===== src/rtl/gps_sentence_ctrl.sv =====
// NMEA sentence framer: checks '$'..'*hh'<CR> framing and checksum, streams
// field bytes to a field buffer, and tracks the GPRMC fix status.
module gps_sentence_ctrl #(
    parameter int MAX_LEN      = 82,
    parameter int BYTE_TIMEOUT = 5_000_000
) (
    input  logic       clock_50mhz,
    input  logic       reset,
    input  logic       data_valid,
    input  logic [7:0] data,
    output logic       wr_en,
    output logic [7:0] wr_data,
    output logic [3:0] field_idx,
    output logic [3:0] char_idx,
    output logic       commit,
    output logic       sentence_err,
    output logic       rmc_fix,
    output logic       busy
);
    localparam logic [2:0] S_IDLE     = 3'd0;
    localparam logic [2:0] S_BODY     = 3'd1;
    localparam logic [2:0] S_CK_HI    = 3'd2;
    localparam logic [2:0] S_CK_LO    = 3'd3;
    localparam logic [2:0] S_WAIT_EOL = 3'd4;

    localparam int LW = $clog2(MAX_LEN + 1);
    localparam int TW = $clog2(BYTE_TIMEOUT + 1);

    localparam logic [7:0] CH_DOLLAR = 8'h24;
    localparam logic [7:0] CH_STAR   = 8'h2A;
    localparam logic [7:0] CH_COMMA  = 8'h2C;
    localparam logic [7:0] CH_CR     = 8'h0D;
    localparam logic [7:0] CH_A      = 8'h41;

    logic [2:0]    state;
    logic [7:0]    csum;
    logic [7:0]    rx_ck;
    logic [3:0]    cidx;
    logic [LW-1:0] len_cnt;
    logic [TW-1:0] tmo_cnt;
    logic          hdr_ok;
    logic [7:0]    status;
    logic          hex_ok;
    logic [3:0]    hex_val;
    logic          hdr_final;

    function automatic logic [7:0] hdr_char(input logic [3:0] i);
        case (i)
            4'd0:    hdr_char = 8'h47; // G
            4'd1:    hdr_char = 8'h50; // P
            4'd2:    hdr_char = 8'h52; // R
            4'd3:    hdr_char = 8'h4D; // M
            4'd4:    hdr_char = 8'h43; // C
            default: hdr_char = 8'h00;
        endcase
    endfunction

    always_comb begin
        hex_ok  = 1'b0;
        hex_val = 4'd0;
        if (data >= 8'h30 && data <= 8'h39) begin
            hex_ok  = 1'b1;
            hex_val = data[3:0];
        end else if (data >= 8'h41 && data <= 8'h46) begin
            hex_ok  = 1'b1;
            hex_val = data[3:0] + 4'd9;
        end
    end

    // A sentence with no comma still matches if field 0 is exactly "GPRMC".
    assign hdr_final = hdr_ok && (field_idx != 4'd0 || cidx == 4'd5);
    assign busy      = (state != S_IDLE);

    always_ff @(posedge clock_50mhz) begin
        if (reset) begin
            state        <= S_IDLE;
            csum         <= 8'd0;
            rx_ck        <= 8'd0;
            cidx         <= 4'd0;
            len_cnt      <= '0;
            tmo_cnt      <= '0;
            hdr_ok       <= 1'b0;
            status       <= 8'd0;
            wr_en        <= 1'b0;
            wr_data      <= 8'd0;
            field_idx    <= 4'd0;
            char_idx     <= 4'd0;
            commit       <= 1'b0;
            sentence_err <= 1'b0;
            rmc_fix      <= 1'b0;
        end else begin
            wr_en        <= 1'b0;
            commit       <= 1'b0;
            sentence_err <= 1'b0;
            if (data_valid) begin
                tmo_cnt <= '0;
                if (data == CH_DOLLAR) begin
                    if (state != S_IDLE) sentence_err <= 1'b1;
                    state     <= S_BODY;
                    csum      <= 8'd0;
                    field_idx <= 4'd0;
                    cidx      <= 4'd0;
                    char_idx  <= 4'd0;
                    len_cnt   <= LW'(1);
                    hdr_ok    <= 1'b1;
                    status    <= 8'd0;
                end else if (state != S_IDLE) begin
                    if (len_cnt == LW'(MAX_LEN)) begin
                        sentence_err <= 1'b1;
                        state        <= S_IDLE;
                    end else begin
                        len_cnt <= len_cnt + LW'(1);
                        case (state)
                            S_BODY: begin
                                if (data == CH_STAR) begin
                                    state <= S_CK_HI;
                                end else begin
                                    csum <= csum ^ data;
                                    if (data == CH_COMMA) begin
                                        if (field_idx != 4'd15) field_idx <= field_idx + 4'd1;
                                        cidx     <= 4'd0;
                                        char_idx <= 4'd0;
                                        if (field_idx == 4'd0 && cidx != 4'd5) hdr_ok <= 1'b0;
                                    end else begin
                                        // char_idx shows the pre-increment position alongside wr_en
                                        wr_en    <= 1'b1;
                                        wr_data  <= data;
                                        char_idx <= cidx;
                                        if (cidx != 4'd15) cidx <= cidx + 4'd1;
                                        if (field_idx == 4'd0 && (cidx >= 4'd5 || data != hdr_char(cidx)))
                                            hdr_ok <= 1'b0;
                                        if (field_idx == 4'd2 && cidx == 4'd0) status <= data;
                                    end
                                end
                            end
                            S_CK_HI: begin
                                if (hex_ok) begin
                                    rx_ck[7:4] <= hex_val;
                                    state      <= S_CK_LO;
                                end else begin
                                    sentence_err <= 1'b1;
                                    state        <= S_IDLE;
                                end
                            end
                            S_CK_LO: begin
                                if (hex_ok) begin
                                    rx_ck[3:0] <= hex_val;
                                    state      <= S_WAIT_EOL;
                                end else begin
                                    sentence_err <= 1'b1;
                                    state        <= S_IDLE;
                                end
                            end
                            S_WAIT_EOL: begin
                                state <= S_IDLE;
                                if (data == CH_CR && rx_ck == csum) begin
                                    commit <= 1'b1;
                                    if (hdr_final) rmc_fix <= (status == CH_A);
                                end else begin
                                    sentence_err <= 1'b1;
                                end
                            end
                            default: state <= S_IDLE;
                        endcase
                    end
                end
            end else if (state != S_IDLE) begin
                if (tmo_cnt == TW'(BYTE_TIMEOUT - 1)) begin
                    sentence_err <= 1'b1;
                    state        <= S_IDLE;
                    tmo_cnt      <= '0;
                end else begin
                    tmo_cnt <= tmo_cnt + TW'(1);
                end
            end else begin
                tmo_cnt <= '0;
            end
        end
    end
endmodule


===== config.mk =====
export PLATFORM = asap7
export DESIGN_NAME = gps_sentence_ctrl
export DESIGN_NICKNAME = d
export VERILOG_FILES = /design/src/rtl/gps_sentence_ctrl.sv
export SDC_FILE = /design/constraint.sdc
export NUM_CORES = 1
export LEC_CHECK = 0
export ABC_CLOCK_PERIOD_IN_PS = 575
export BUFFER_PORTS_ARGS = -buffer_cell BUFx2_ASAP7_75t_R
export CELL_PAD_IN_SITES_DETAIL_PLACEMENT = 2
export CELL_PAD_IN_SITES_GLOBAL_PLACEMENT = 2
export CORE_UTILIZATION = 43
export CORNER = TC
export CTS_CLUSTER_DIAMETER = 30
export DETAILED_ROUTE_END_ITERATION = 6
export PLACE_DENSITY = 0.86
export SYNTH_ARGS = -nofsm -noshare
export SYNTH_HDL_FRONTEND = slang
export SYNTH_SLANG_ARGS = --single-unit

===== constraint.sdc =====
# times in ps, capacitances in fF
create_clock -name clock_50mhz -period 575 [get_ports clock_50mhz]
set_clock_uncertainty 15 [all_clocks]
set_input_delay 57.5 -clock clock_50mhz [delete_from_list [all_inputs] [get_ports clock_50mhz]]
set_output_delay 57.5 -clock clock_50mhz [all_outputs]
set_load 2 [all_outputs]

After elaboration in Yosys (flattened, before gate mapping)
Cells that the tools add are included.
Word-level totals
  input bits: 11
  register bits after elaboration: 82
  output and inout bits: 21
Operators by class
  bitwise logic cells: 9
  reductions and logical operators: 37
  add/sub/neg operators: 5
  $lt $le $gt $ge: 5
  equality and inequality tests: 27
  muxes and demuxes: 78
Operator list (count)
  $mux 8: 20
  $mux 4: 22
  $pmux 7 s5: 1
  $reduce_and 7->1: 5
  $eq 8x6->1 const B: 3
  $mux 3: 8
  $add 23x1->23 const B: 1
  $eq 23x23->1 const B: 1
  $mux 1: 21
  $mux 7: 3
  $reduce_and 6->1: 3
  $reduce_bool 2->1: 7
  $eq 4x2->1 const B: 3
  $pmux 3 s3: 1
  $reduce_bool 3->1: 3
  $add 4x1->4 const B: 2
  $eq 4x3->1 const B: 2
  $eq 8x4->1 const B: 1
  $eq 8x7->1 const B: 1
  $eq 8x8->1: 1
  $ge 8x6->1 const B: 1
  $ge 8x7->1 const B: 1
  $le 8x6->1 const B: 1
  $le 8x7->1 const B: 1
  other kinds (29): 48

Depth between registers and ports, before layout
Gate-level depths: netlist of run 1.
  depth in word-level cells: 20
  gate-level depth with buffers: 9
  mapped depth without buffers: 7

Least setup slack after synthesis of run 1
OpenSTA, ideal clock, no wires.
  path kind: input to register
  from: in data[7]
  to: reg status[5]
  setup slack: 220.9 ps
  data arrival time: 317.6 ps
  stages: 9
  cell sequence: BUFx2 > NOR2x1 > AND5x2 > NAND2x1 > AO221x1 > BUFx3 > BUFx4f > OR5x1 > OAI21x1
On the way
  cells in the longest elaborated chain, start to end: 3
  elaborated cells on any way between the ends: 11
  classes of those cells: eq/ne: 6; mux: 1; reduce/logical: 4
Ends and longest elaborated chain
  start: declaration: RTL line 10  | input logic [7:0] data,
  $eq 8x6->1, on equally long branches: RTL line 97, 115, 119
  $ne 2x2->1 (no line) or $reduce_bool 2->1 (tied branches)
  $reduce_and 7->1 (no line)
  end signal: assignment: RTL line 132  | if (field_idx == 4'd2 && cidx == 4'd0) status <= data;
  end: declaration: RTL line 42  | logic [7:0] status;
Parallel ways exist; a longest one is shown, timed or not.
A chain may end at the register's enable or synchronous reset.

Worst setup path in the final report of run 1
  from: reg state[0]
  to: reg status[7]
On the way
  cells in the longest elaborated chain, start to end: 3
  elaborated cells on any way between the ends: 5
  classes of those cells: eq/ne: 1; reduce/logical: 4
Ends and longest elaborated chain
  start: declaration: RTL line 35  | logic [2:0] state;
  start signal: assignment: RTL line 76  | state <= S_IDLE;
  start signal: assignment: RTL line 99  | state <= S_BODY;
  start signal: assignment: RTL line 110  | state <= S_IDLE;
  $eq 3x1->1 or $reduce_bool 3->1 (tied branches): RTL line 113, 107
  $reduce_bool 2->1 (no line)
  $reduce_and 7->1 (no line) (*)
Every way passes the cells marked *; elsewhere a longest branch is shown, timed or not.

==> impl_metrics.toml, run 1 <==
[status]
status = "finished, final reports clean"

[sta]
max_freq_mhz = 2372
fin_hold_ws_ps = 16.68
tightest_slew_ps = 167.9
rsz0062_at_grt = "no"
setup_violations = 0
drv_slew = 0
finalCritPeriodShare = 0.7330
tns_ps = 0
period_needed_ps = 421.5
hold_viol_final = 0
max_slew_margin = 0.4753

[floorplan]
die_area_sq_um = 206.7
chipWidth_microns = 14.38
die_y_microns = 14.38
fp-row-count = 45
io_pins = 32
initial_core_util = 0.4404
core_area_sq_um = 149.6

[placed_design]
gp_congestion = 0.5410
port_buffers = 31
hpwlAfterDp_microns = 1065

[synth]
ys_warn_count = 1
yosysSeqAreaShare = 0.3629
syn-cell-area_sq_um = 65.89
synth_seq_cells = 82
synthesis.nets = 533
synth_cell_types = 39
syn_inst = 522
avgSynthCellArea_sq_um = 0.1262

[worst_setup_path]
end_kind = "register"
crit_path_start_kind = "register"
arrival_ps = 467
crit_slowest_cell = "DFFHQNx1"
cp_top_family = "compound AO/OA/AOI/OAI gates"
crit_path_max_incr_delay_ps = 89
crit_buf_inv = 2
rr_startpoint = "state[0]$_SDFFE_PP0P_"
crit_start = "state[0]$_SDFFE_PP0P_"
critical_path.cell_chain = "AND3x1, INVx2, NAND2x1, AO21x1, AO221x1, BUFx3, NOR2x1, OA211x2"
cp.required_ps = 621
worstSetupPathType = "register to register"
crit_fanout = 20

[clock_network]
cts.htree.levels = 3
cts-root-buf = "BUFx4"
clock-sinks = 82
cts_tree = "done"
clk_latency_ps = 66
cts_buffers = 9
cts_max_path_buffers = 2
postCtsSetupBuffers = 0
post_cts_resized = 0
hold_buffers = 0
clkSlewWorstSetupHoldPaths_ps = 26

[cells_and_area]
final_nets = 550
syn2layout_area_growth_pct = 7.103
layout-drive-gt1-share = 0.3015
multiInputGateArea_sq_um = 37.37
antenna_cells = 0
seqCellArea_sq_um = 23.91
nFillCells = 988

[global_routing]
grt_overflow = 0
grt_first_pass_wirelength_microns = 2282
grt_start_max_net_pins = 28
grt_usage = 0.08485
grt_pass1_vias = 4691

[hold_path]
hp-class = "primary input to register"
min_from = "data[5]"

[power_and_ir_drop]
leakagePower_nw = 66.35
ir_drop_mv = 1.343
power_density_nw_per_um2 = 4085

[drt]
drt_iter0_markers = 99
num_vias = 4730
drtAntennaViolNets = 0
vias_per_cell = 7.461
route.detailed.drc = 0
routed_wl_microns = 1410
firstDrtPassIters = 3
wire_per_inst_microns = 2.224

[flow_run]
max-cap-violations = 0
power breakdown:
| group | switching (mW) | total, mW | internal, mW |
|---|---|---|---|
| logic | 0.0106 | 0.0152 | 0.00459 |
| clock network | 0.0624 | 0.105 | 0.0431 |
| registers | 0.00000781 | 0.168 | 0.167 |
cell families (layout without fill, tap and decap cells):
kind of cell              Yosys count  count (layout)  synth area share
AOI/OAI and AO/OA                 110             110            0.1932
xor gates and xnor gates           22              22           0.05377
and+or+nand+nor                   223             223            0.3202
buffers and inverters              85             107           0.06993
DFF                                82              82            0.3629
registers in the layout, indices dropped and copies added, names as in the netlist, 4 cells and up:
signal,flops
len_cnt,7
wr_data,8
tmo_cnt,23
status,8
cidx,4
field_idx,4
csum,8
char_idx,4
rx_ck,8
per-stage QoR:
step	power, mW	cells	instance area, sq um	util	worst slack (ps)
global route	0.2965	634	70.57	0.4717	142.4
global placement	0.1899	618	68.89	0.4605	149.5
CTS	0.2902	634	70.57	0.4717	157.4
finish	0.2882	634	70.57	0.4717	153.5
floorplan	0.1873	522	65.89	-	220.9
detailed placement	0.1901	618	68.89	0.4605	144.2
cell type report:
type	count	area share
Clock buffer	11	0.01756
Tap cell	90	0.03719
Timing Repair Buffer	33	0.03450
Inverter	58	0.03616
Clock inverter	5	0.006198
Multi-Input combinational cell	355	0.5295
Sequential cell	82	0.3388
worst reg2reg max path, stage by stage (launching register included):
cell	delay (ps)
DFFHQNx1	89
AND3x1	50
INVx2	20
NAND2x1	20
AO21x1	34
AO221x1	61
BUFx3	48
NOR2x1	41
OA211x2	42
metal layers:
layer  up-vias  wire [microns]  GRT usage
M4          35              56    0.01592
M6           0               0          0
M5           0              33    0.02527
M2        2678             571     0.1815
M7           -               0          0
M1        1870               -          -
M3         147             749     0.1864
worst paths after layout:
check	slack, ps	to	cells after the start
setup / recovery	154	status[7]$_SDFFE_PP0P_	8
hold / removal	17	wr_data[5]$_SDFFE_PP0P_	2
setup reg to reg	154	status[7]$_SDFFE_PP0P_	8
hold reg to reg	41	len_cnt[6]$_SDFFE_PP0P_	1
layout by cell type (no fill, tap or decap), drive strengths merged, types with 3 or more instances in the layout:
master	count
AND2	34
AND3	32
AND4	21
AND5	7
AO21	26
AOI21	10
AOI211	3
AOI221	3
BUF	44
DFFHQN	82
INV	63
NAND2	29
NOR2	17
OA21	17
OA211	17
OAI21	23
OR2	18
OR3	38
OR4	8
OR5	17
XNOR2	12
XOR2	10
cells in the mapped netlist, drive strengths merged:
cell type | n | share of area
AOI221 | 3 | 0.0093
AND3 | 32 | 0.042
BUF | 27 | 0.031
XOR2 | 10 | 0.024
NAND3 | 1 | 0.0024
DFFHQN | 82 | 0.36
OR4 | 8 | 0.012
AOI21 | 10 | 0.018
NOR3 | 1 | 0.0024
AO22 | 2 | 0.0040
NAND2 | 29 | 0.039
AOI211 | 3 | 0.0080
NOR2 | 17 | 0.023
AND5 | 7 | 0.015
OA21 | 17 | 0.026
OR2 | 18 | 0.024
INV | 58 | 0.039
AO211 | 1 | 0.0035
AND4 | 21 | 0.033
OA211 | 17 | 0.030
OR5 | 17 | 0.030
AND2 | 34 | 0.046
XNOR2 | 12 | 0.029
AOI22 | 2 | 0.0044
OR3 | 38 | 0.051
OA31 | 2 | 0.0066
AO21 | 26 | 0.035
OAI21 | 23 | 0.041
AO32 | 2 | 0.0035
AO221 | 2 | 0.0044
(Power assumes the default switching activity.)
==> inputs of run 2 (changes only) <==
==> config.mk (replaced) <==
export PLATFORM = asap7
export DESIGN_NAME = gps_sentence_ctrl
export DESIGN_NICKNAME = d
export VERILOG_FILES = /design/src/rtl/gps_sentence_ctrl.sv
export SDC_FILE = /design/constraint.sdc
export NUM_CORES = 1
export LEC_CHECK = 0
export ABC_CLOCK_PERIOD_IN_PS = 440
export BUFFER_PORTS_ARGS = -buffer_cell BUFx2_ASAP7_75t_R
export CELL_PAD_IN_SITES_DETAIL_PLACEMENT = 2
export CELL_PAD_IN_SITES_GLOBAL_PLACEMENT = 2
export CORE_UTILIZATION = 40
export CORNER = TC
export CTS_CLUSTER_DIAMETER = 30
export DETAILED_ROUTE_END_ITERATION = 6
export PLACE_DENSITY = 0.81
export SYNTH_ARGS = -nofsm -noshare
export SYNTH_HDL_FRONTEND = slang
export SYNTH_SLANG_ARGS = --single-unit
==> constraint.sdc (replaced) <==
# times in ps, capacitances in fF
create_clock -name clock_50mhz -period 440 [get_ports clock_50mhz]
set_clock_uncertainty 15 [all_clocks]
set_input_delay 44 -clock clock_50mhz [delete_from_list [all_inputs] [get_ports clock_50mhz]]
set_output_delay 44 -clock clock_50mhz [all_outputs]
set_load 2 [all_outputs]
==> impl_metrics.toml, run 2 (synthesized netlist as in run 1, its figures left out) <==
[floorplan]
io_pins = 32
die_y_microns = 14.83
fp-row-count = 47
chipWidth_microns = 14.83
die_area_sq_um = 220.0
core_area_sq_um = 162.4
initial_core_util = 0.4057

[cells_and_area]
largest_reg_flops = 23
regMostFlops = "tmo_cnt"
most-common-layout-cells = "82 x DFFHQNx1, 57 x INVx1, 37 x OR3x1"
seqCellArea_sq_um = 23.91
final_nets = 556
nFillCells = 1044
layout-drive-gt1-share = 0.3091
multiInputGateArea_sq_um = 37.37
syn2layout_area_growth_pct = 7.834
antenna_cells = 0
final_common_cell = "DFFHQNx1"

[placed_design]
gp_congestion = 0.5372
hpwlAfterDp_microns = 1065
dp_slack_ps = 65.21
port_buffers = 31

[worst_setup_path]
regToRegEndpoint = "status[7]$_SDFFE_PP0P_"
worstSetupPathType = "register to register"
end_kind = "register"
cp.required_ps = 486
crit_slowest_cell = "DFFHQNx1"
rr_startpoint = "state[1]$_SDFFE_PP0P_"
critical_path.cell_chain = "AND3x1, INVx2, NAND2x1, AO21x1, AO221x1, BUFx6f, NOR2x1, OA211x2"
crit_path_end = "status[7]$_SDFFE_PP0P_"
r2r_slack_ps = 61
crit_start = "state[1]$_SDFFE_PP0P_"
crit_path_start_kind = "register"
crit_fanout = 20
crit_path_max_incr_delay_ps = 72
arrival_ps = 425
reg2reg_depth = 8

[clock_network]
post_cts_resized = 0
cts_tree = "done"
cts_buffers = 9
postCtsSetupBuffers = 0
hold_buffers = 0
clk_latency_ps = 65
cts.htree.levels = 3
clkSlewWorstSetupHoldPaths_ps = 25
cts_max_path_buffers = 2
cts-root-buf = "BUFx4"
clock-sinks = 82

[global_routing]
grt_overflow = 0
grt_pass1_vias = 4625
grt_first_pass_wirelength_microns = 2291
grt_usage = 0.07976
grt_start_max_net_pins = 28

[sta]
max_freq_mhz = 2639
finalCritPeriodShare = 0.8611
period_needed_ps = 378.9
rsz0062_at_grt = "no"
max_slew_margin = 0.4422
setup_violations = 0
setup_ws_ps = 61.10
drv_slew = 0
tightest_slew_ps = 178.5
tns_ps = 0
hold_viol_final = 0

[power_and_ir_drop]
power_density_nw_per_um2 = 5135
ir_drop_mv = 1.280
leakagePower_nw = 67.15

[drt]
vias_per_cell = 7.326
num_vias = 4718
drtAntennaViolNets = 0
routed_wl_microns = 1431
firstDrtPassIters = 4
wire_per_inst_microns = 2.222
route.detailed.drc = 0
drt_iter0_markers = 89

[hold_path]
hp-class = "primary input to register"

[flow_run]
max-cap-violations = 0

[status]
status = "finished, final reports clean"
[run 2: changes by cell type in the layout (fill, tap and decap cells not counted)]
cell and change:
BUFx2 +5, BUFx10 -1, INVx6 -1, INVx3 -1
BUFx6f +1, INVx5 -1, BUFx3 +4
[run 2: stage by stage]
step                instance area (sq um)    util  instances  total power [mW]  hold WS, ps
finish                              71.05  0.4375        644            0.3648        6.229
global route                        71.05  0.4375        644            0.3752        1.890
CTS                                 70.98  0.4370        643            0.3672        2.941
detailed placement                  69.50  0.4280        627            0.2487        39.82
global placement                    69.50  0.4280        627            0.2485        39.33
floorplan                           65.89       -        522            0.2447        37.62
[run 2: per-layer routing]
layer  routed length [microns]  global-route usage  share of wire  up-vias
M3                         696              0.1583           0.49      120
M4                          49             0.01569          0.034       36
M6                           0                   0              0        0
M7                           0                   0              0        -
M2                         650              0.1883           0.45     2681
M5                          35             0.02495          0.024        0
M1                           -                   -              -     1881
[run 2: worst min-delay path by stage]
stage	startpoint	to	cells after the start
floorplan	len_cnt[6]$_SDFFE_PP0P_	len_cnt[6]$_SDFFE_PP0P_	1
global placement	len_cnt[6]$_SDFFE_PP0P_	len_cnt[6]$_SDFFE_PP0P_	1
detailed placement	len_cnt[6]$_SDFFE_PP0P_	len_cnt[6]$_SDFFE_PP0P_	1
CTS	data_valid	state[0]$_SDFFE_PP0P_	3
global route	data_valid	state[0]$_SDFFE_PP0P_	3
finish	data_valid	state[0]$_SDFFE_PP0P_	3
[run 2: worst max-delay path, delay by kind of cell, from the launching register on]
| family | cells | cell delay [ps] |
|---|---|---|
| buffers and inverters | 2 | 54 |
| DFF | 1 | 72 |
| and+or+nand+nor | 3 | 93 |
| AOI/OAI and AO/OA | 3 | 136 |
[run 2: area by class of cell]
type,instances,area share
well taps,94,0.03858
clock buffers,14,0.01867
repair buffers,39,0.04227
inverters,58,0.03591
clock inverters,2,0.002052
flip-flops and latches,82,0.3365
multi-input cells,355,0.5260
[run 2: power by group]
| group | total (mW) | switching, mW | internal [mW] |
|---|---|---|---|
| registers | 0.219 | 0.0000101 | 0.219 |
| logic | 0.0202 | 0.0139 | 0.00630 |
| clock network | 0.126 | 0.0740 | 0.0516 |
